The PDK used here is ASAP7 with modified .lib files: the timing, capacitance and power values were changed, while the .lef, .gds and wire RC files are unchanged. All results below are for the modified .lib, and differ from what the original PDK gives.

`config.mk`:
```
export PLATFORM = asap7
export DESIGN_NAME = ship_placement_ctrl
export DESIGN_NICKNAME = d
export VERILOG_FILES = /design/src/rtl/ship_placement_ctrl.sv
export SDC_FILE = /design/constraint.sdc
export NUM_CORES = 1
export LEC_CHECK = 0
export BUFFER_PORTS_ARGS = -buffer_cell BUFx2_ASAP7_75t_R
export CORE_ASPECT_RATIO = 2
export CORE_MARGIN = 2
export CORE_UTILIZATION = 66
export CORNER = WC
export DETAILED_ROUTE_END_ITERATION = 12
export PLACE_DENSITY = 0.89
export REMOVE_ABC_BUFFERS = 1
export SLEW_MARGIN = 10
export SYNTH_ARGS = -nofsm -noshare
export SYNTH_HDL_FRONTEND = slang
export SYNTH_SLANG_ARGS = --single-unit
export WC_NLDM_LIB_FILES = /design/modified/asap7sc7p5t_AO_RVT_SS_nldm_211120.lib /design/modified/asap7sc7p5t_INVBUF_RVT_SS_nldm_220122.lib /design/modified/asap7sc7p5t_OA_RVT_SS_nldm_211120.lib /design/modified/asap7sc7p5t_SIMPLE_RVT_SS_nldm_211120.lib /design/modified/asap7sc7p5t_SEQ_RVT_SS_nldm_220123.lib
```
`constraint.sdc`:
```
# times in ps, capacitances in fF
create_clock -name clk -period 3500 [get_ports clk]
set_clock_uncertainty 5 [all_clocks]
set_input_delay 525 -clock clk [delete_from_list [all_inputs] [get_ports clk]]
set_output_delay 525 -clock clk [all_outputs]
set_load 0.5 [all_outputs]
```
`src/rtl/ship_placement_ctrl.sv`:
```
`default_nettype none
// ============================================================================
// Module   : ship_placement_ctrl
// Purpose  : Sequences ship placement on a COLS x ROWS board. Owns the cell
//            cursor (1..CELLS, wrapping) and the ship orientation, validates
//            each placement request against the board edges and the current
//            occupancy map, and writes accepted ships one cell per cycle to
//            the board memory. Raises done once every ship has been placed.
// Revision : 1.0 - initial release
// ----------------------------------------------------------------------------
// Ports
//   clk             in   1       clock
//   rst             in   1       synchronous active-high reset
//   i_enable        in   1       0 = freeze all state, write strobe forced low
//   i_next_pulse    in   1       cursor +1 (wraps CELLS -> 1)
//   i_rot_pulse     in   1       toggle orientation
//   i_place_pulse   in   1       request placement of current ship at cursor
//   o_cursor        out  5       current cell, 1-based
//   o_horizontal    out  1       1 = +1 per cell, 0 = +COLS per cell
//   o_ship_idx      out  2       ship being placed (0..NUM_SHIPS)
//   o_cell_we       out  1       board memory write strobe
//   o_cell_addr     out  5       board memory address (1-based cell)
//   o_cell_id       out  2       ship id written (ship_idx+1)
//   o_occupancy     out  CELLS   bit c-1 set = cell c occupied
//   o_busy          out  1       placement being checked / written
//   o_reject        out  1       one-cycle pulse: placement refused
//   o_done          out  1       all ships placed, held until rst
// ============================================================================
module ship_placement_ctrl #(
    parameter int COLS      = 5,
    parameter int ROWS      = 5,
    parameter int NUM_SHIPS = 3
) (
    input  logic                   clk,
    input  logic                   rst,
    input  logic                   i_enable,
    input  logic                   i_next_pulse,
    input  logic                   i_rot_pulse,
    input  logic                   i_place_pulse,
    output logic [4:0]             o_cursor,
    output logic                   o_horizontal,
    output logic [1:0]             o_ship_idx,
    output logic                   o_cell_we,
    output logic [4:0]             o_cell_addr,
    output logic [1:0]             o_cell_id,
    output logic [COLS*ROWS-1:0]   o_occupancy,
    output logic                   o_busy,
    output logic                   o_reject,
    output logic                   o_done
);

    localparam int         CELLS   = COLS * ROWS;
    localparam int         MAX_LEN = NUM_SHIPS + 1;
    localparam logic [4:0] c_CELLS = 5'(CELLS);
    localparam logic [4:0] c_COLS  = 5'(COLS);
    localparam logic [4:0] c_ROWS  = 5'(ROWS);
    localparam logic [1:0] c_LAST  = 2'(NUM_SHIPS);

    typedef enum logic [1:0] {
        S_SELECT = 2'd0,
        S_CHECK  = 2'd1,
        S_WRITE  = 2'd2,
        S_DONE   = 2'd3
    } state_t;

    state_t               r_state;
    logic [4:0]           r_cursor;
    logic                 r_horiz;
    logic [1:0]           r_ship_idx;
    logic [CELLS-1:0]     r_occ;
    logic [2:0]           r_wr_cnt;
    logic                 r_cell_we;
    logic [4:0]           r_cell_addr;
    logic [1:0]           r_cell_id;
    logic                 r_busy;
    logic                 r_reject;
    logic                 r_done;

    // ------------------------------------------------------------------
    // Placement geometry for the current ship at the cursor
    // ------------------------------------------------------------------
    logic [4:0]           w_base;
    logic [4:0]           w_row;
    logic [4:0]           w_col;
    logic [2:0]           w_len;
    logic [4:0]           w_step;
    logic                 w_in_bounds;
    logic [CELLS-1:0]     w_target;
    logic                 w_overlap;
    logic                 w_valid;
    logic [4:0]           w_wr_addr;
    logic [CELLS-1:0]     w_wr_onehot;

    assign w_base = r_cursor - 5'd1;
    assign w_row  = w_base / c_COLS;
    assign w_col  = w_base % c_COLS;
    assign w_len  = {1'b0, r_ship_idx} + 3'd2;
    assign w_step = r_horiz ? 5'd1 : c_COLS;

    // Column overflow in horizontal mode would wrap onto the next row and
    // still land inside the board, so the edge test is done in row/column
    // space rather than on the linear address.
    assign w_in_bounds = r_horiz ? (({1'b0, w_col} + {3'b0, w_len}) <= {1'b0, c_COLS})
                                 : (({1'b0, w_row} + {3'b0, w_len}) <= {1'b0, c_ROWS});

    // Mask of cells the ship would cover; only meaningful when in bounds.
    always_comb begin
        w_target = '0;
        for (int c = 0; c < CELLS; c++) begin
            for (int k = 0; k < MAX_LEN; k++) begin
                if ((k < int'(w_len)) && ((int'(w_base) + k * int'(w_step)) == c)) begin
                    w_target[c] = 1'b1;
                end
            end
        end
    end

    assign w_overlap = |(w_target & r_occ);
    assign w_valid   = w_in_bounds & ~w_overlap;

    // wr_cnt is 0 while in CHECK, so this also yields the first cell there.
    assign w_wr_addr = r_cursor + ({2'b00, r_wr_cnt} * w_step);

    always_comb begin
        w_wr_onehot = '0;
        for (int c = 0; c < CELLS; c++) begin
            w_wr_onehot[c] = (int'(w_wr_addr) == (c + 1));
        end
    end

    // ------------------------------------------------------------------
    // Control FSM with registered outputs
    // ------------------------------------------------------------------
    always_ff @(posedge clk) begin
        if (rst) begin
            r_state     <= S_SELECT;
            r_cursor    <= 5'd1;
            r_horiz     <= 1'b1;
            r_ship_idx  <= 2'd0;
            r_occ       <= '0;
            r_wr_cnt    <= 3'd0;
            r_cell_we   <= 1'b0;
            r_cell_addr <= 5'd0;
            r_cell_id   <= 2'd0;
            r_busy      <= 1'b0;
            r_reject    <= 1'b0;
            r_done      <= 1'b0;
        end else if (i_enable) begin
            r_reject <= 1'b0;
            case (r_state)
                S_SELECT: begin
                    if (i_place_pulse) begin
                        r_state <= S_CHECK;
                        r_busy  <= 1'b1;
                    end else if (i_rot_pulse) begin
                        r_horiz <= ~r_horiz;
                    end else if (i_next_pulse) begin
                        r_cursor <= (r_cursor == c_CELLS) ? 5'd1 : (r_cursor + 5'd1);
                    end
                end

                S_CHECK: begin
                    if (w_valid) begin
                        // First cell is issued on the same edge that accepts
                        // the placement, giving a two-cycle place-to-write latency.
                        r_state     <= S_WRITE;
                        r_cell_we   <= 1'b1;
                        r_cell_addr <= w_wr_addr;
                        r_cell_id   <= r_ship_idx + 2'd1;
                        r_occ       <= r_occ | w_wr_onehot;
                        r_wr_cnt    <= 3'd1;
                    end else begin
                        r_state  <= S_SELECT;
                        r_busy   <= 1'b0;
                        r_reject <= 1'b1;
                    end
                end

                S_WRITE: begin
                    if (r_wr_cnt == w_len) begin
                        r_cell_we  <= 1'b0;
                        r_wr_cnt   <= 3'd0;
                        r_ship_idx <= r_ship_idx + 2'd1;
                        r_cursor   <= 5'd1;
                        r_horiz    <= 1'b1;
                        r_busy     <= 1'b0;
                        if ((r_ship_idx + 2'd1) == c_LAST) begin
                            r_state <= S_DONE;
                            r_done  <= 1'b1;
                        end else begin
                            r_state <= S_SELECT;
                        end
                    end else begin
                        r_cell_we   <= 1'b1;
                        r_cell_addr <= w_wr_addr;
                        r_cell_id   <= r_ship_idx + 2'd1;
                        r_occ       <= r_occ | w_wr_onehot;
                        r_wr_cnt    <= r_wr_cnt + 3'd1;
                    end
                end

                S_DONE: begin
                    r_state <= S_DONE;
                end

                default: begin
                    r_state <= S_SELECT;
                end
            endcase
        end
    end

    assign o_cursor     = r_cursor;
    assign o_horizontal = r_horiz;
    assign o_ship_idx   = r_ship_idx;
    // A strobe pending while frozen is presented again once enable returns.
    assign o_cell_we    = r_cell_we & i_enable;
    assign o_cell_addr  = r_cell_addr;
    assign o_cell_id    = r_cell_id;
    assign o_occupancy  = r_occ;
    assign o_busy       = r_busy;
    assign o_reject     = r_reject;
    assign o_done       = r_done;

endmodule
`default_nettype wire

```
`asap7_excerpts/config.mk`:
```
# Some lines of asap7/config.mk
# The design's config.mk overrides what is set with ?=.
export DONT_USE_CELLS          = *x1p*_ASAP7* *xp*_ASAP7*
export DONT_USE_CELLS          += SDF* ICG*
export IO_PLACER_H             ?= M4
export IO_PLACER_V             ?= M5
export PLACE_DENSITY ?= 0.60
export MIN_ROUTING_LAYER       ?= M2
export MIN_CLK_ROUTING_LAYER   ?= M4
export MAX_ROUTING_LAYER       ?= M7
```
`asap7_excerpts/tech.lef`:
```
# Some lines of asap7/lef/asap7_tech_1x_201209.lef
LAYER M1
  TYPE ROUTING ;
  DIRECTION VERTICAL ;
  PITCH 0.036 ;
  WIDTH 0.018 ;
END M1
LAYER M2
  TYPE ROUTING ;
  DIRECTION HORIZONTAL ;
  WIDTH 0.018 ;
  PITCH 0.045 0.036 ;
END M2
LAYER M3
  TYPE ROUTING ;
  DIRECTION VERTICAL ;
  PITCH 0.036 ;
  WIDTH 0.018 ;
END M3
LAYER M4
  TYPE ROUTING ;
  DIRECTION HORIZONTAL ;
  PITCH 0.048 ;
  WIDTH 0.024 ;
END M4
LAYER M5
  TYPE ROUTING ;
  DIRECTION VERTICAL ;
  PITCH 0.048 ;
  WIDTH 0.024 ;
END M5
LAYER M6
  TYPE ROUTING ;
  DIRECTION HORIZONTAL ;
  PITCH 0.064 ;
  WIDTH 0.032 ;
END M6
LAYER M7
  TYPE ROUTING ;
  DIRECTION VERTICAL ;
  PITCH 0.064 ;
  WIDTH 0.032 ;
  TYPE ROUTING ;
  DIRECTION VERTICAL ;
END M7
# Some lines of asap7/lef/asap7sc7p5t_28_R_1x_220121a.lef
SITE asap7sc7p5t
  CLASS CORE ;
  SIZE 0.054 BY 0.270 ;
END asap7sc7p5t
```
`asap7_excerpts/setRC.tcl`:
```
# Some lines of asap7/setRC.tcl
# Resistance in kohm and capacitance in fF, per um of wire. Final timing uses extracted values instead.
set_layer_rc -layer M2 -resistance 4.62311E-02 -capacitance 1.84542E-01
set_layer_rc -layer M3 -resistance 3.63251E-02 -capacitance 1.53955E-01
set_layer_rc -layer M4 -resistance 2.03083E-02 -capacitance 1.89434E-01
set_layer_rc -layer M5 -resistance 1.93005E-02 -capacitance 1.71593E-01
set_layer_rc -layer M6 -resistance 1.18619E-02 -capacitance 1.76146E-01
set_layer_rc -layer M7 -resistance 1.25311E-02 -capacitance 1.47030E-01
set_wire_rc -signal -resistance 3.23151E-02 -capacitance 1.73323E-01
set_wire_rc -clock -resistance 5.13971E-02 -capacitance 1.44549E-01
```
`asap7_excerpts/modified/cells.lib`:
```
/* Modified .lib (not the original ASAP7 values) */
/* An excerpt, not the whole library; the values are the modified ones that the flow read. It holds,
   for a selection of cell families, the type with the most instances after synthesis (run 1). Some
   cells of the worst setup path after synthesis (run 1) are included. Delay tables are given for
   some arcs of that path, cut to the rows and columns near its slews and loads. Where several
   tables fit an arc's edges, the slowest sets its delay; tables that set no delay on this path are
   left out. Further tables are examples, with their first few index points only. Units and nominal
   conditions, the same in each file, are given once. Other cells, attributes and tables are
   omitted. */
/* /design/modified/asap7sc7p5t_AO_RVT_SS_nldm_211120.lib (modified) */
library (asap7sc7p5t_AO_RVT_SS_nldm_211120) {
  delay_model : table_lookup;
  capacitive_load_unit (1,ff);
  leakage_power_unit : "1pW";
  time_unit : "1ps";
  voltage_unit : "1V";
  input_threshold_pct_fall : 50;
  input_threshold_pct_rise : 50;
  nom_voltage : 0.63;
  output_threshold_pct_fall : 50;
  output_threshold_pct_rise : 50;
  slew_lower_threshold_pct_fall : 10;
  slew_lower_threshold_pct_rise : 10;
  slew_upper_threshold_pct_fall : 90;
  slew_upper_threshold_pct_rise : 90;
  lu_table_template (delay_template_7x7_x1) {
    variable_1 : input_net_transition;
    variable_2 : total_output_net_capacitance;
  }
  cell (AO21x1_ASAP7_75t_R) {
    area : 0.08748;
    leakage_power () {
      value : 3223.05;
    }
    pin (Y) {
      direction : output;
      function : "(A1 * A2) + (B)";
    }
    pin (A1) {
      direction : input;
      capacitance : 0.4682;
    }
    pin (A2) {
      direction : input;
      capacitance : 0.480709;
    }
    pin (B) {
      direction : input;
      capacitance : 0.481518;
    }
  }
  cell (AO21x2_ASAP7_75t_R) {
    area : 0.10206;
    pin (Y) {
      direction : output;
      function : "(A1 * A2) + (B)";
      timing () {
        related_pin : "A1";
        timing_sense : positive_unate;
        timing_type : combinational;
        cell_rise (delay_template_7x7_x1) {
          index_1 ("20, 40, 80");
          index_2 ("2.88, 5.76");
          values ( \
            "43.1365, 54.3197", \
            "48.5081, 59.6765", \
            "57.2853, 68.5953" \
          );
        }
      }
    }
    pin (A1) {
      direction : input;
      capacitance : 0.468607;
    }
    pin (A2) {
      direction : input;
      capacitance : 0.482014;
    }
    pin (B) {
      direction : input;
      capacitance : 0.482562;
    }
  }
}
/* /design/modified/asap7sc7p5t_INVBUF_RVT_SS_nldm_220122.lib (modified) */
library (asap7sc7p5t_INVBUF_RVT_SS_nldm_211120) {
  lu_table_template (delay_template_7x7_x1) {
    variable_1 : input_net_transition;
    variable_2 : total_output_net_capacitance;
  }
  cell (BUFx2_ASAP7_75t_R) {
    area : 0.0729;
    leakage_power () {
      value : 3451.2;
    }
    pin (Y) {
      direction : output;
      function : "A";
    }
    pin (A) {
      direction : input;
      capacitance : 0.6078;
    }
  }
  cell (BUFx3_ASAP7_75t_R) {
    area : 0.08748;
    pin (Y) {
      direction : output;
      function : "A";
      timing () {
        related_pin : "A";
        timing_sense : positive_unate;
        timing_type : combinational;
        cell_rise (delay_template_7x7_x1) {
          index_1 ("20, 40");
          index_2 ("1.44, 2.88, 5.76");
          values ( \
            "35.286, 40.1402, 48.8435", \
            "44.0032, 48.9133, 57.5774" \
          );
        }
      }
    }
    pin (A) {
      direction : input;
      capacitance : 0.705248;
    }
  }
  cell (INVx1_ASAP7_75t_R) {
    area : 0.04374;
    leakage_power () {
      value : 1393.1;
    }
    pin (Y) {
      direction : output;
      function : "!A";
      timing () {
        related_pin : "A";
        timing_sense : negative_unate;
        timing_type : combinational;
        cell_rise (delay_template_7x7_x1) {
          index_1 ("5, 10");
          index_2 ("0.72, 1.44");
          values ( \
            "10.3335, 15.2082", \
            "12.1737, 17.0821" \
          );
        }
      }
    }
    pin (A) {
      direction : input;
      capacitance : 0.706095;
    }
  }
}
/* /design/modified/asap7sc7p5t_OA_RVT_SS_nldm_211120.lib (modified) */
library (asap7sc7p5t_OA_RVT_SS_nldm_211120) {
  lu_table_template (delay_template_7x7_x1) {
    variable_1 : input_net_transition;
    variable_2 : total_output_net_capacitance;
  }
  cell (OA21x2_ASAP7_75t_R) {
    area : 0.10206;
    leakage_power () {
      value : 2420.81;
    }
    pin (Y) {
      direction : output;
      function : "(A1 * B) + (A2 * B)";
      timing () {
        related_pin : "A2";
        timing_sense : positive_unate;
        timing_type : combinational;
        cell_rise (delay_template_7x7_x1) {
          index_1 ("20, 40");
          index_2 ("1.44, 2.88");
          values ( \
            "46.8172, 54.6315", \
            "55.4122, 63.1928" \
          );
        }
      }
    }
    pin (A1) {
      direction : input;
      capacitance : 0.482225;
    }
    pin (A2) {
      direction : input;
      capacitance : 0.510349;
    }
    pin (B) {
      direction : input;
      capacitance : 0.499712;
    }
  }
}
/* /design/modified/asap7sc7p5t_SIMPLE_RVT_SS_nldm_211120.lib (modified) */
library (asap7sc7p5t_SIMPLE_RVT_SS_nldm_211120) {
  lu_table_template (delay_template_7x7_x1) {
    variable_1 : input_net_transition;
    variable_2 : total_output_net_capacitance;
  }
  power_lut_template (power_template_7x7_x1) {
    variable_1 : input_transition_time;
    variable_2 : total_output_net_capacitance;
  }
  cell (AND2x2_ASAP7_75t_R) {
    area : 0.08748;
    leakage_power () {
      value : 4020.06;
    }
    pin (Y) {
      direction : output;
      function : "(A * B)";
      internal_power () {
        related_pin : "B";
        rise_power (power_template_7x7_x1) {
          index_1 ("5, 10");
          index_2 ("1.44, 2.88");
          values ( \
            "0.0833088, 0.0869388", \
            "0.08229, 0.0856794" \
          );
        }
      }
    }
    pin (A) {
      direction : input;
      capacitance : 0.460921;
    }
    pin (B) {
      direction : input;
      capacitance : 0.5051;
    }
  }
  cell (AND5x2_ASAP7_75t_R) {
    area : 0.2916;
    pin (Y) {
      direction : output;
      function : "(A * B * C * D * E)";
      timing () {
        related_pin : "E";
        timing_sense : positive_unate;
        timing_type : combinational;
        cell_rise (delay_template_7x7_x1) {
          index_1 ("10, 20, 40");
          index_2 ("5.76, 11.52");
          values ( \
            "89.9359, 114.691", \
            "92.7922, 117.636", \
            "97.4822, 122.261" \
          );
        }
      }
    }
    pin (A) {
      direction : input;
      capacitance : 0.958738;
    }
    pin (B) {
      direction : input;
      capacitance : 0.911656;
    }
    pin (C) {
      direction : input;
      capacitance : 0.939684;
    }
    pin (D) {
      direction : input;
      capacitance : 0.908445;
    }
    pin (E) {
      direction : input;
      capacitance : 0.894112;
    }
  }
  cell (FAx1_ASAP7_75t_R) {
    area : 0.20412;
    leakage_power () {
      value : 3707.55;
    }
    pin (CON) {
      direction : output;
      function : "(!A * !B) + (!A * !CI) + (!B * !CI)";
      timing () {
        related_pin : "B";
        timing_sense : negative_unate;
        timing_type : combinational;
        when : "(!A * CI)";
        cell_rise (delay_template_7x7_x1) {
          index_1 ("10, 20, 40");
          index_2 ("2.88, 5.76");
          values ( \
            "66.7606, 107.129", \
            "70.1608, 110.444", \
            "76.4607, 116.983" \
          );
        }
      }
    }
    pin (SN) {
      direction : output;
      function : "(A * B * !CI) + (A * !B * CI) + (!A * B * CI) + (!A * !B * !CI)";
    }
    pin (A) {
      direction : input;
      capacitance : 2.18585;
    }
    pin (B) {
      direction : input;
      capacitance : 2.3917;
    }
    pin (CI) {
      direction : input;
      capacitance : 1.81493;
    }
  }
  cell (NAND2x1_ASAP7_75t_R) {
    area : 0.08748;
    leakage_power () {
      value : 1682.83;
    }
    pin (Y) {
      direction : output;
      function : "(!A) + (!B)";
      timing () {
        related_pin : "B";
        timing_sense : negative_unate;
        timing_type : combinational;
        cell_rise (delay_template_7x7_x1) {
          index_1 ("10, 20, 40");
          index_2 ("1.44, 2.88");
          values ( \
            "18.9133, 28.3629", \
            "22.3197, 31.8669", \
            "29.3877, 39.2225" \
          );
        }
      }
    }
    pin (A) {
      direction : input;
      capacitance : 0.795413;
    }
    pin (B) {
      direction : input;
      capacitance : 0.795022;
    }
  }
  cell (NOR2x1_ASAP7_75t_R) {
    area : 0.08748;
    leakage_power () {
      value : 1852.97;
    }
    pin (Y) {
      direction : output;
      function : "(!A * !B)";
      timing () {
        related_pin : "A";
        timing_sense : negative_unate;
        timing_type : combinational;
        cell_rise (delay_template_7x7_x1) {
          index_1 ("5, 10, 20");
          index_2 ("0.72, 1.44, 2.88");
          values ( \
            "22.1721, 29.5657, 44.1917", \
            "24.7671, 32.2156, 46.9017", \
            "29.2595, 36.7637, 51.5391" \
          );
        }
      }
    }
    pin (A) {
      direction : input;
      capacitance : 0.902597;
    }
    pin (B) {
      direction : input;
      capacitance : 0.917428;
    }
  }
  cell (OR3x1_ASAP7_75t_R) {
    area : 0.08748;
    leakage_power () {
      value : 2139.1;
    }
    pin (Y) {
      direction : output;
      function : "(A) + (B) + (C)";
      timing () {
        related_pin : "A";
        timing_sense : positive_unate;
        timing_type : combinational;
        cell_rise (delay_template_7x7_x1) {
          index_1 ("40, 80");
          index_2 ("0.72, 1.44");
          values ( \
            "28.3672, 33.0352", \
            "35.2535, 40.0074" \
          );
        }
      }
      internal_power () {
        related_pin : "C";
        rise_power (power_template_7x7_x1) {
          index_1 ("5, 10, 20");
          index_2 ("0.72, 1.44, 2.88");
          values ( \
            "0.060636, 0.0628108, 0.0645263", \
            "0.059424, 0.0615995, 0.0634304", \
            "0.0564517, 0.0582829, 0.0602132" \
          );
        }
      }
    }
    pin (A) {
      direction : input;
      capacitance : 0.691966;
    }
    pin (B) {
      direction : input;
      capacitance : 0.643738;
    }
    pin (C) {
      direction : input;
      capacitance : 0.644394;
    }
  }
  cell (XNOR2x2_ASAP7_75t_R) {
    area : 0.16038;
    leakage_power () {
      value : 6035.13;
    }
    pin (Y) {
      direction : output;
      function : "(A * B) + (!A * !B)";
      timing () {
        related_pin : "B";
        timing_sense : negative_unate;
        timing_type : combinational;
        when : "!A";
        cell_fall (delay_template_7x7_x1) {
          index_1 ("40, 80, 160");
          index_2 ("1.44, 2.88, 5.76");
          values ( \
            "81.616, 89.0736, 101.091", \
            "91.8937, 99.3082, 111.323", \
            "107.441, 114.86, 126.83" \
          );
        }
      }
    }
    pin (A) {
      direction : input;
      capacitance : 0.947301;
    }
    pin (B) {
      direction : input;
      capacitance : 0.901731;
    }
  }
}
/* /design/modified/asap7sc7p5t_SEQ_RVT_SS_nldm_220123.lib (modified) */
library (asap7sc7p5t_SEQ_RVT_SS_nldm_220123) {
  lu_table_template (delay_template_7x7) {
    variable_1 : input_net_transition;
    variable_2 : total_output_net_capacitance;
  }
  power_lut_template (passive_power_template_7x1) {
    variable_1 : input_transition_time;
  }
  cell (DFFHQNx1_ASAP7_75t_R) {
    area : 0.2916;
    leakage_power () {
      value : 3683.44;
    }
    pin (QN) {
      direction : output;
      function : "IQN";
      timing () {
        related_pin : "CLK";
        timing_sense : non_unate;
        timing_type : rising_edge;
        cell_fall (delay_template_7x7) {
          index_1 ("5, 10, 20");
          index_2 ("0.72, 1.44");
          values ( \
            "99.2784, 111.242", \
            "101.889, 113.847", \
            "107.1, 119.058" \
          );
        }
      }
    }
    pin (CLK) {
      direction : input;
      capacitance : 0.558298;
      internal_power () {
        when : "(!D * !QN)";
        fall_power (passive_power_template_7x1) {
          index_1 ("5, 10, 20");
          values ( \
            "0.455815, 0.453691, 0.449553" \
          );
        }
      }
    }
    pin (D) {
      direction : input;
      capacitance : 0.655908;
    }
    ff (IQN,IQNN) {
      clocked_on : "CLK";
      next_state : "!D";
    }
  }
}
```
The following results are with the modified .lib, not the original.
-- Cells and area after synthesis (run 1), for the excerpt's cell types
- instances and area (cell ; number ; total area (um2)):
    INVx1 ; 67 ; 2.931
    AND2x2 ; 51 ; 4.461
    DFFHQNx1 ; 49 ; 14.288
    BUFx2 ; 49 ; 3.572
    OR3x1 ; 41 ; 3.587
    OA21x2 ; 34 ; 3.470
    AO21x1 ; 34 ; 2.974
    NAND2x1 ; 28 ; 2.449
    NOR2x1 ; 22 ; 1.925
    XNOR2x2 ; 17 ; 2.726
    BUFx3 ; 12 ; 1.050
    FAx1 ; 3 ; 0.612
    AND5x2 ; 1 ; 0.292
    AO21x2 ; 1 ; 0.102
    types not in the excerpt (31) ; 209 ; 25.223
    all cells ; 618 ; 69.663

-- Cell delays on the worst setup path before layout (run 1)
OpenSTA, ideal clock, no wires.
- kind: register to register
- launch clock arrival: 0.0 ps
- arc by arc (cell ; pins ; transitions ; input transition (ps) ; load (fF) ; cell delay (ps)):
    DFFHQNx1 ; CLK to QN ; rise to fall ; 0.0 ; 1.34 ; 107.0
    BUFx6f ; A to Y ; fall to fall ; 55.9 ; 6.81 ; 57.5
    BUFx3 ; A to Y ; fall to fall ; 26.3 ; 7.41 ; 57.4
    AND2x2 ; A to Y ; fall to fall ; 41.3 ; 2.27 ; 54.5
    NAND2x1 ; B to Y ; fall to rise ; 23.8 ; 2.69 ; 32.0
    XNOR2x2 ; B to Y ; rise to fall ; 53.6 ; 2.39 ; 90.0
    FAx1 ; B to CON ; fall to rise ; 32.0 ; 3.63 ; 84.5
    XNOR2x2 ; B to Y ; rise to fall ; 152.8 ; 0.81 ; 102.8
    XNOR2x2 ; B to Y ; fall to rise ; 23.9 ; 5.57 ; 82.7
    OR3x1 ; A to Y ; rise to rise ; 63.8 ; 0.54 ; 31.3
    AND4x1 ; D to Y ; rise to rise ; 13.8 ; 1.33 ; 60.9
    OA21x2 ; A2 to Y ; rise to rise ; 37.8 ; 0.48 ; 49.3
    AND5x1 ; E to Y ; rise to rise ; 19.7 ; 0.89 ; 75.5
    AND5x2 ; E to Y ; rise to rise ; 33.5 ; 6.05 ; 97.2
    AO21x2 ; A1 to Y ; rise to rise ; 68.7 ; 4.91 ; 62.7
    BUFx6f ; A to Y ; rise to rise ; 48.7 ; 4.43 ; 47.8
    AO32x1 ; A1 to Y ; rise to rise ; 23.4 ; 0.71 ; 41.9
    BUFx3 ; A to Y ; rise to rise ; 24.6 ; 0.66 ; 34.6
- data arrival time: 1169.8 ps
- required time: 3454.2 ps
- slack: 2284.4 ps

The following results are with the modified .lib, not the original.
==> results of run 1 <==
## how the worst max path moves through the flow
stage / start / endpoint / slack (ps) / cells past startpoint
after floorplan: o_cursor[1] / o_occupancy[10] / 2094 / 13
after global placement: o_cursor[2] / o_occupancy[10] / 2157 / 13
after detailed placement: o_cursor[2] / o_occupancy[15] / 2133 / 13
after CTS: o_cursor[2] / o_occupancy[15] / 2115 / 13
after global routing: o_cursor[2] / o_occupancy[15] / 2063 / 13
final: o_cursor[2] / o_occupancy[15] / 2090 / 13
## critical path, cell delays in order, from the launching register on
cell      delay [ps]
DFFHQNx3         246
BUFx2            141
NAND2x1           74
XNOR2x2           98
FAx1              95
XNOR2x2          110
XNOR2x2           87
OR3x1             34
AND4x1            63
OA21x2            51
AND5x1            79
AND5x2           107
AO21x2           104
AO32x1            72
## registers in the layout, indices dropped and copies added (netlist names)
name / flops
o_cell_id: 2
o_busy: 1
o_ship_idx: 2
o_done: 1
o_cell_addr: 5
r_cell_we: 1
r_state: 2
r_wr_cnt: 3
o_reject: 1
o_horizontal: 1
o_cursor: 5
o_occupancy: 25
## where the power goes
| group | switching, W | internal (W) | leakage (nW) |
|---|---|---|---|
| clock network | 0.00000551 | 0.00000157 | 23.5 |
| logic | 0.00000817 | 0.00000545 | 1490 |
| registers | 0.00000164 | 0.0000148 | 155 |
| total | 0.0000153 | 0.0000218 | 1660 |
## metal layers
metal | vias up | GRT usage (%) | wire (um)
M7 | - | 0.813 | 14
M3 | 592 | 24.7 | 1030
M2 | 3129 | 17.8 | 462
M1 | 2194 | - | -
M4 | 149 | 1.68 | 181
M6 | 6 | 0.0605 | 1
M5 | 6 | 6.03 | 164
## layout make-up
type	count	area (sq um)
inverter	67	2.93
tap	106	3.09
sequential	49	14.4
multi-input combinational	437	47.3
timing repair buffer	60	4.37
clock buffer	5	0.510
fill	563	29.9
clock inverter	3	0.262
## per-stage QoR
| step | setup WS (ps) | utilization (%) | area [sq um] |
|---|---|---|---|
| finish | 2090 | 70.9 | 72.9 |
| global placement | 2157 | 70.2 | 72.1 |
| floorplan | 2094 | - | 64.5 |
| global route | 2063 | 70.9 | 72.9 |
| detailed placement | 2133 | 70.2 | 72.1 |
| CTS | 2115 | 70.9 | 72.9 |
## kinds of logic (layout without fill, tap and decap cells)
kind of cell | Yosys count | after routing | share of synthesized area, %
XOR/XNOR | 24 | 24 | 5.53
AO/OA/AOI/OAI | 162 | 162 | 27.9
AND/OR/NAND/NOR | 245 | 245 | 33.0
flip-flops | 49 | 49 | 20.5
buffers and inverters | 132 | 135 | 11.6
adder cells (fa/ha/maj) | 6 | 6 | 1.44
## Yosys cell counts (3+ instances only)
| cell type | n |
|---|---|
| AND2x2 | 51 |
| AND3x1 | 33 |
| AND4x1 | 12 |
| AND5x1 | 7 |
| AO211x2 | 5 |
| AO21x1 | 34 |
| AO221x1 | 6 |
| AO22x1 | 4 |
| AO22x2 | 10 |
| AO32x1 | 22 |
| AOI21x1 | 8 |
| BUFx2 | 49 |
| BUFx3 | 12 |
| DFFHQNx1 | 49 |
| FAx1 | 3 |
| INVx1 | 67 |
| MAJx2 | 3 |
| NAND2x1 | 28 |
| NOR2x1 | 22 |
| NOR3x1 | 4 |
| OA211x2 | 13 |
| OA21x2 | 34 |
| OA22x2 | 4 |
| OA33x2 | 3 |
| OAI21x1 | 5 |
| OAI22x1 | 4 |
| OR2x2 | 16 |
| OR3x1 | 41 |
| OR4x1 | 19 |
| OR5x1 | 8 |
| XNOR2x2 | 17 |
| XOR2x2 | 7 |
==> impl_metrics.json, run 1 <==
{
  "status": "complete, no violations",
  "cts_setup_buffers": 0,
  "fin_cells": 727,
  "syn_inst": 618,
  "whs_endpoint": "o_done",
  "grt_pass1_wl_um": 2840,
  "critical_path_class": "flop to flop",
  "grt_usage_pct": 10.6,
  "end_kind": "flop",
  "drv_slew": 0,
  "leakage_nw": 1660,
  "cts_resized": 0,
  "final_nets": 629,
  "min_period_ps": 1410,
  "powerDensity_mw_per_mm2": 532,
  "ff2ff_setup_slack_ps": 2090,
  "yosysUniqueCellTypes": 45,
  "dr.pass1.iters": 4,
  "fmax_mhz": 709,
  "yosys_warnings": 1,
  "tightest_slew_ps": 269,
  "final_common_cell": "INVx1",
  "numCtsBuffers": 5,
  "path_max_fanout": 27,
  "final_hold_viol_count": 0,
  "hold_path_class": "flop to flop",
  "tns_ps": 0,
  "required_ps": 3590,
  "antennaDiodeCount": 0,
  "synth.top_cell.area_share_pct": 20.5,
  "final_cell_mix": "INVx1 (67), BUFx2 (60), AND2x2 (51)",
  "rsz0062_at_grt": "false",
  "routed_wl_um": 1860,
  "syn_area_sq_um": 69.7,
  "area_growth_pct": 4.63,
  "cts_tree": "built",
  "clkLatencyLatePin_ps": 125,
  "initialDrtViolationCount": 185,
  "cts_root_buf": "BUFx4",
  "hold_buffers": 0,
  "dpl.cell_count": 719,
  "clockBufferDepth": 2,
  "synth_area_leader_cell": "DFFHQNx1",
  "r2r-end": "o_occupancy[15]",
  "fin_crit_sh_pct": 40.3,
  "grt_start_max_net_pins": 28,
  "first_global_vias": 5686,
  "place.port_buffers": 49,
  "io_pins": 50,
  "gp_congestion": 0.660,
  "clock_sink_count": 49,
  "synthTopCellsByArea": "DFFHQNx1 (21%), AND2x2 (6.4%), OR3x1 (5.1%)",
  "crit_path_start_kind": "flop",
  "drive_above_1_share_pct": 39.3,
  "cts_max_level": 2,
  "die_h_um": 18.5,
  "hold_depth": 1,
  "rr_worst_depth": 13,
  "irDropWorstVdd_mv": 0.180,
  "ant_nets": 0,
  "setup_viol": 0,
  "routedWlPerCell_um": 2.55,
  "cap_violations": 0,
  "worstHoldStart": "o_done",
  "synth_flop_cell": "DFFHQNx1",
  "whs_ps": 106,
  "die_w_um": 11.3,
  "synthArstFlopShare_pct": 0,
  "vias_per_cell": 8.36,
  "die_area_sq_um": 209,
  "yosysSeqAreaShare_pct": 20.5,
  "drc": 0,
  "slew_headroom_pct": 16.0,
  "worst_ep_arrival_time_ps": 1500,
  "coreArea_sq_um": 103,
  "hpwl_um": 1440,
  "gr-total-overflow": 0,
  "rows": 53,
  "clkSlewWorstSetupHoldPaths_ps": 66,
  "via_count": 6076,
  "ys_seq_elements": 49,
  "total_power_w": 0.0000387,
  "start_util_pct": 67.8,
  "syn-mean-instance-area_sq_um": 0.113,
  "r2r-start": "o_cursor[2]"
}
Note: power is estimated with default switching activity, not from simulation.
==> run 2: changes to the inputs <==
--- a/config.mk
+++ b/config.mk
@@ -5,13 +5,14 @@
 export SDC_FILE = /design/constraint.sdc
 export NUM_CORES = 1
 export LEC_CHECK = 0
+export ABC_AREA = 1
 export BUFFER_PORTS_ARGS = -buffer_cell BUFx2_ASAP7_75t_R
 export CORE_ASPECT_RATIO = 2
 export CORE_MARGIN = 2
-export CORE_UTILIZATION = 66
+export CORE_UTILIZATION = 56
 export CORNER = WC
 export DETAILED_ROUTE_END_ITERATION = 12
-export PLACE_DENSITY = 0.89
+export PLACE_DENSITY = 0.8
 export REMOVE_ABC_BUFFERS = 1
 export SLEW_MARGIN = 10
 export SYNTH_ARGS = -nofsm -noshare
==> constraint.sdc (replaced) <==
# times in ps, capacitances in fF
create_clock -name clk -period 1170 [get_ports clk]
set_clock_uncertainty 5 [all_clocks]
set_input_delay 175.5 -clock clk [delete_from_list [all_inputs] [get_ports clk]]
set_output_delay 175.5 -clock clk [all_outputs]
set_load 0.5 [all_outputs]
The following results are with the modified .lib, not the original.
==> impl_metrics.json, run 2 <==
{
  "path_max_fanout": 7,
  "die_area_sq_um": 271,
  "yosys_warnings": 1,
  "cap_violations": 0,
  "routed_wl_um": 2050,
  "via_count": 6645,
  "final_nets": 841,
  "io_pins": 50,
  "yosysSeqAreaShare_pct": 16.9,
  "dpl_cell_area_sq_um": 90.3,
  "final_cell_mix": "NAND2x1 (170), INVx1 (136), AOI21x1 (84)",
  "path_cells": "BUFx3 > OR3x2 > NAND2x1 > INVx1 > FAx1 > INVx1 > NAND2x2 > NAND2x1 > INVx1 > NAND2x1 > OR3x1 > NAND2x1 > INVx1 > AOI21x1 > AOI21x1 > NAND3x1 > NOR2x1 > NAND3x1 > OAI21x1 > NAND3x1 > BUFx3 > BUFx6f > NAND2x1 > AOI21x1",
  "grt_start_max_net_pins": 30,
  "setup_viol": 0,
  "grt_usage_pct": 8.86,
  "status": "complete, no violations",
  "finalWorstSetupSlack_ps": 26.0,
  "synthTopCellsByArea": "NAND2x1 (18%), DFFHQNx1 (17%), NAND3x1 (13%)",
  "final_hold_viol_count": 0,
  "fin_area_sq_um": 92.2,
  "synthArstFlopShare_pct": 0,
  "drc": 0,
  "clock_sink_count": 49,
  "tightest_slew_ps": 279,
  "routedWlPerCell_um": 2.13,
  "place_ws_ps": 20.2,
  "place.port_buffers": 49,
  "path_delay_family": "simple AND/OR/NAND/NOR gates",
  "largest_register_ffs": 25,
  "yosys-top-cells-count": "NAND2x1 (172), INVx1 (137), AOI21x1 (84), NAND3x1 (66), DFFHQNx1 (49)",
  "worst_ep_arrival_time_ps": 1225,
  "cts_root_buf": "BUFx4",
  "gp_congestion": 0.642,
  "syn_inst": 780,
  "critical_path_class": "flop to flop",
  "synthSimpleGateAreaFrac_pct": 43.9,
  "synth.most_common_cell": "NAND2x1",
  "syn-mean-instance-area_sq_um": 0.108,
  "clockBufferDepth": 2,
  "crit_path_frequent_cell": "NAND2x1",
  "initialDrtViolationCount": 144,
  "powerDensity_mw_per_mm2": 1190,
  "leakage_nw": 1980,
  "fin_crit_sh_pct": 97.8,
  "numCtsBuffers": 5,
  "grt_busiest_layer": "M3",
  "synth_flop_cell": "DFFHQNx1",
  "ys_seq_elements": 49,
  "required_ps": 1251,
  "coreArea_sq_um": 146,
  "grt_pass1_wl_um": 3150,
  "ant_nets": 0,
  "die_h_um": 21.4,
  "vias_per_cell": 6.93,
  "use_m4_pct": 1.57,
  "m3_usage_pct": 22.0,
  "crit_path_start_kind": "flop",
  "irDropWorstVdd_mv": 0.654,
  "slew_headroom_pct": 12.8,
  "rows": 63,
  "hold_path_class": "primary input to flop",
  "cts_max_level": 2,
  "critPathBufInv": 7,
  "min_period_ps": 1144,
  "die_w_um": 12.7,
  "area_growth_pct": 9.19,
  "yosysUniqueCellTypes": 34,
  "drive_above_1_share_pct": 19.4,
  "synth-compound-area-share_pct": 24.2,
  "clkSlewWorstSetupHoldPaths_ps": 71,
  "antennaDiodeCount": 0,
  "end_kind": "flop",
  "synth_comb_area_leader": "simple AND/OR/NAND/NOR gates",
  "dr.pass1.iters": 4,
  "gr-total-overflow": 0,
  "cts_tree": "built",
  "fmax_mhz": 874,
  "synth_area_leader_cell": "NAND2x1",
  "synth.top_cell.area_share_pct": 17.8,
  "start_util_pct": 57.8,
  "first_global_vias": 6403,
  "drv_slew": 0,
  "grt_use_m2_pct": 14.2,
  "hpwl_um": 1730,
  "final_common_cell": "NAND2x1",
  "synthAdderAreaFrac_pct": 0.725,
  "slowest_stage": "DFFHQNx2",
  "clkLatencyLatePin_ps": 125,
  "synth_xor_area_share_pct": 2.85,
  "syn_area_sq_um": 84.4,
  "crit_path_max_incr_delay_ps": 179
}
-- run 2: cell types whose count changed after synthesis, moves of 20 or more --
cell	change
OA21x2	-22
AND3x1	-20
AND2x2	-34
NAND2x1	+144
INVx1	+70
NAND3x1	+64
AOI21x1	+76
BUFx2	-26
-- run 2: repair_timing --
item | 4_1_cts | 5_1_grt
endpoints found under the setup margin | 13 | 28
gates resized for setup | 1 | 13
hold buffers | 0 | 0
pin swaps | 0 | 0
cloned | 0 | 2
hold endpoints to repair | 0 | 0
setup buffers | 0 | 6
-- run 2: area by class of cell --
class / count / area [sq um]
fillers: 807 / 53.9
clock buffers: 5 / 0.510
clock inverters: 3 / 0.262
multi-input cells: 552 / 60.6
well taps: 126 / 3.67
flip-flops and latches: 49 / 14.3
inverters: 144 / 6.44
repair buffers: 80 / 6.34
-- run 2: path summary, 6_finish.rpt --
check	from	to	slack, ps	cells after the start
worst max-delay path	o_cursor[2]	o_occupancy[3]	26	24
worst min-delay path	i_enable	o_reject	58	2
worst max register to register	o_cursor[2]	o_occupancy[3]	26	24
worst min register to register	o_done	o_done	106	1
-- run 2: stage by stage --
step	TNS (ps)	utilization [%]	power (W)	hold WS (ps)	cells
after detailed placement	0	61.8	0.0000878	109	943
after CTS	0	62.4	0.000108	57.0	951
after global placement	0	61.8	0.0000868	107	943
final	0	63.1	0.000109	57.8	959
after floorplan	-4126	-	0.0000791	102	745
after global routing	-4.48	63.1	0.000113	51.7	959
-- run 2: power breakdown --
| part | internal, W | leakage [nW] | switching (W) |
|---|---|---|---|
| Clock | 0.00000469 | 23.5 | 0.0000167 |
| Combinational | 0.0000109 | 1810 | 0.0000325 |
| Sequential | 0.0000413 | 149 | 0.00000128 |
-- run 2: routing by layer --
metal	share of wire [%]	up-vias	wire length, um
M7	0.39	-	8
M1	-	2608	-
M4	6.3	91	129
M6	0	2	0
M5	6.7	2	138
M2	28	3563	581
M3	58	379	1190
-- run 2: worst reg2reg max path: stages, from the launching register on --
cell and delay [ps]:
DFFHQNx2 179, BUFx3 69, OR3x2 72, NAND2x1 26
INVx1 25, FAx1 51, INVx1 44, NAND2x2 37
NAND2x1 36, INVx1 35, NAND2x1 32, OR3x1 48
NAND2x1 19, INVx1 16, AOI21x1 23, AOI21x1 30
NAND3x1 36, NOR2x1 39, NAND3x1 41, OAI21x1 40
NAND3x1 50, BUFx3 66, BUFx6f 46, NAND2x1 18
AOI21x1 23
-- run 2: cells by family after synthesis --
kind of cell,Yosys count
AOI/OAI and AO/OA,177
xor gates and xnor gates,15
adders and majority gates,3
buffers and inverters,179
DFF,49
and+or+nand+nor,357
==> run 3: changes to the inputs <==
--- a/config.mk
+++ b/config.mk
@@ -9,10 +9,10 @@
 export BUFFER_PORTS_ARGS = -buffer_cell BUFx2_ASAP7_75t_R
 export CORE_ASPECT_RATIO = 2
 export CORE_MARGIN = 2
-export CORE_UTILIZATION = 56
+export CORE_UTILIZATION = 40
 export CORNER = WC
 export DETAILED_ROUTE_END_ITERATION = 12
-export PLACE_DENSITY = 0.8
+export PLACE_DENSITY = 0.59
 export REMOVE_ABC_BUFFERS = 1
 export SLEW_MARGIN = 10
 export SYNTH_ARGS = -nofsm -noshare
The following results are with the modified .lib, not the original.
==> impl_metrics.json, run 3 (synthesis results as in run 2) <==
{
  "die_w_um": 14.3,
  "vias_per_cell": 6.57,
  "hold_path_class": "primary input to flop",
  "tns_ps": 0,
  "irDropWorstVdd_mv": 0.495,
  "io_pins": 50,
  "die_h_um": 24.5,
  "numCtsBuffers": 5,
  "gp_congestion": 0.601,
  "worst_ep_arrival_time_ps": 1207,
  "r2r-end": "o_occupancy[22]",
  "final_common_cell": "NAND2x1",
  "cts_max_level": 2,
  "initialDrtViolationCount": 67,
  "rsz0062_at_grt": "false",
  "clkSlewWorstSetupHoldPaths_ps": 68,
  "cts_tree": "built",
  "path_cells": "INVx1 > BUFx2 > NOR2x1 > AOI21x1 > NAND2x1 > NAND3x1 > NAND2x1 > NAND2x1 > NAND2x1 > NAND3x1 > NAND2x1 > NAND2x1 > NAND2x1 > NAND2x1 > NAND3x1 > AOI21x1 > BUFx5 > NAND3x1 > AOI21x1",
  "grt_usage_pct": 7.43,
  "ff2ff_setup_slack_ps": 45,
  "hpwl_um": 1880,
  "min_period_ps": 1125,
  "area_growth_pct": 10.2,
  "largest_register_ffs": 25,
  "grt_start_max_net_pins": 28,
  "end_kind": "flop",
  "crit_path_start_kind": "flop",
  "gr-total-overflow": 0,
  "tightest_slew_ps": 244,
  "leakage_nw": 1980,
  "wl_m4_um": 94,
  "rr_worst_depth": 19,
  "ant_nets": 0,
  "start_util_pct": 40.9,
  "place.port_buffers": 49,
  "finalWorstSetupSlack_ps": 45.2,
  "place_ws_ps": 43.9,
  "hold_buffers": 0,
  "routed_wl_um": 2220,
  "final_cell_mix": "NAND2x1 (172), INVx1 (137), BUFx2 (85)",
  "drc": 0,
  "critPathBufInv": 3,
  "crit_path_frequent_cell": "NAND2x1",
  "fin_util_pct": 45.0,
  "dr_wl_m3_um": 1350,
  "dpl.cell_count": 979,
  "final_hold_viol_count": 0,
  "whs_endpoint": "o_reject",
  "path_max_fanout": 24,
  "slowest_stage": "DFFHQNx1",
  "grt_pass1_wl_um": 3340,
  "fin_crit_sh_pct": 96.1,
  "clock_sink_count": 49,
  "crit_path_max_incr_delay_ps": 203,
  "die_area_sq_um": 350,
  "path_delay_family": "simple AND/OR/NAND/NOR gates",
  "drv_slew": 0,
  "powerDensity_mw_per_mm2": 1160,
  "routedWlPerCell_um": 2.24,
  "wl_m2_um": 685,
  "first_global_vias": 6092,
  "fmax_mhz": 889,
  "critical_path_class": "flop to flop",
  "cts_root_buf": "BUFx4",
  "worstHoldStart": "i_enable",
  "fin_cells": 992,
  "hold_depth": 2,
  "whs_ps": 65.9,
  "status": "complete, no violations",
  "via_count": 6517,
  "dr.pass1.iters": 2,
  "coreArea_sq_um": 207,
  "slew_headroom_pct": 23.8,
  "final_nets": 850,
  "antennaDiodeCount": 0,
  "clockBufferDepth": 2,
  "required_ps": 1252,
  "cap_violations": 0,
  "setup_viol": 0,
  "clkLatencyLatePin_ps": 122,
  "r2r-start": "o_cursor[3]",
  "rows": 75,
  "drive_above_1_share_pct": 19.8
}
==> run 3: cell types whose count changed in the layout (fill, tap and decap cells not counted), sizes merged <==
cell,previous run,this run
BUF,85,95
INV,147,146
==> run 3: routing by layer <==
layer	share of wire (%)	GRT usage (%)
M4	4.2	1.09
M5	3.9	2.13
M6	0	0
M2	31	12.4
M3	61	19.4
M7	0	0
==> run 3: worst max-delay path by stage <==
stage,start,slack (ps),to,cells after the start
2_1_floorplan,o_cursor[3],-209,r_cell_we,21
3_3_place_gp,o_cursor[2],55,o_occupancy[22],22
3_5_place_dp,o_cursor[2],44,o_occupancy[20],22
4_1_cts,o_cursor[2],24,o_occupancy[22],22
5_1_grt,o_cursor[1],2,o_occupancy[4],23
6_report,o_cursor[3],45,o_occupancy[22],19
==> run 3: through the flow <==
stage | total power (W) | cell area [sq um]
global route | 0.000113 | 93.0
CTS | 0.000109 | 92.7
floorplan | 0.0000791 | 81.2
global placement | 0.0000886 | 91.9
finish | 0.000108 | 93.0
detailed placement | 0.0000887 | 91.9
==> run 3: power breakdown <==
group | total [W] | internal, W | switching [W]
logic | 0.0000446 | 0.0000106 | 0.0000322
clock network | 0.0000209 | 0.00000483 | 0.0000161
registers | 0.0000428 | 0.0000413 | 0.00000135
==> run 3: final cells by class <==
| class | count | area [sq um] |
|---|---|---|
| Clock buffer | 6 | 0.583 |
| Clock inverter | 2 | 0.175 |
| Fill cell | 1230 | 114 |
| Inverter | 144 | 6.42 |
| Multi-Input combinational cell | 552 | 60.5 |
| Sequential cell | 49 | 14.3 |
| Tap cell | 150 | 4.37 |
| Timing Repair Buffer | 89 | 6.68 |
==> run 3: what timing repair did <==
item | 4_1_cts | 5_1_grt
resized for setup | 0 | 2
setup endpoints to repair | 0 | 35
hold endpoints to repair | 0 | 0
setup buffers | 0 | 5
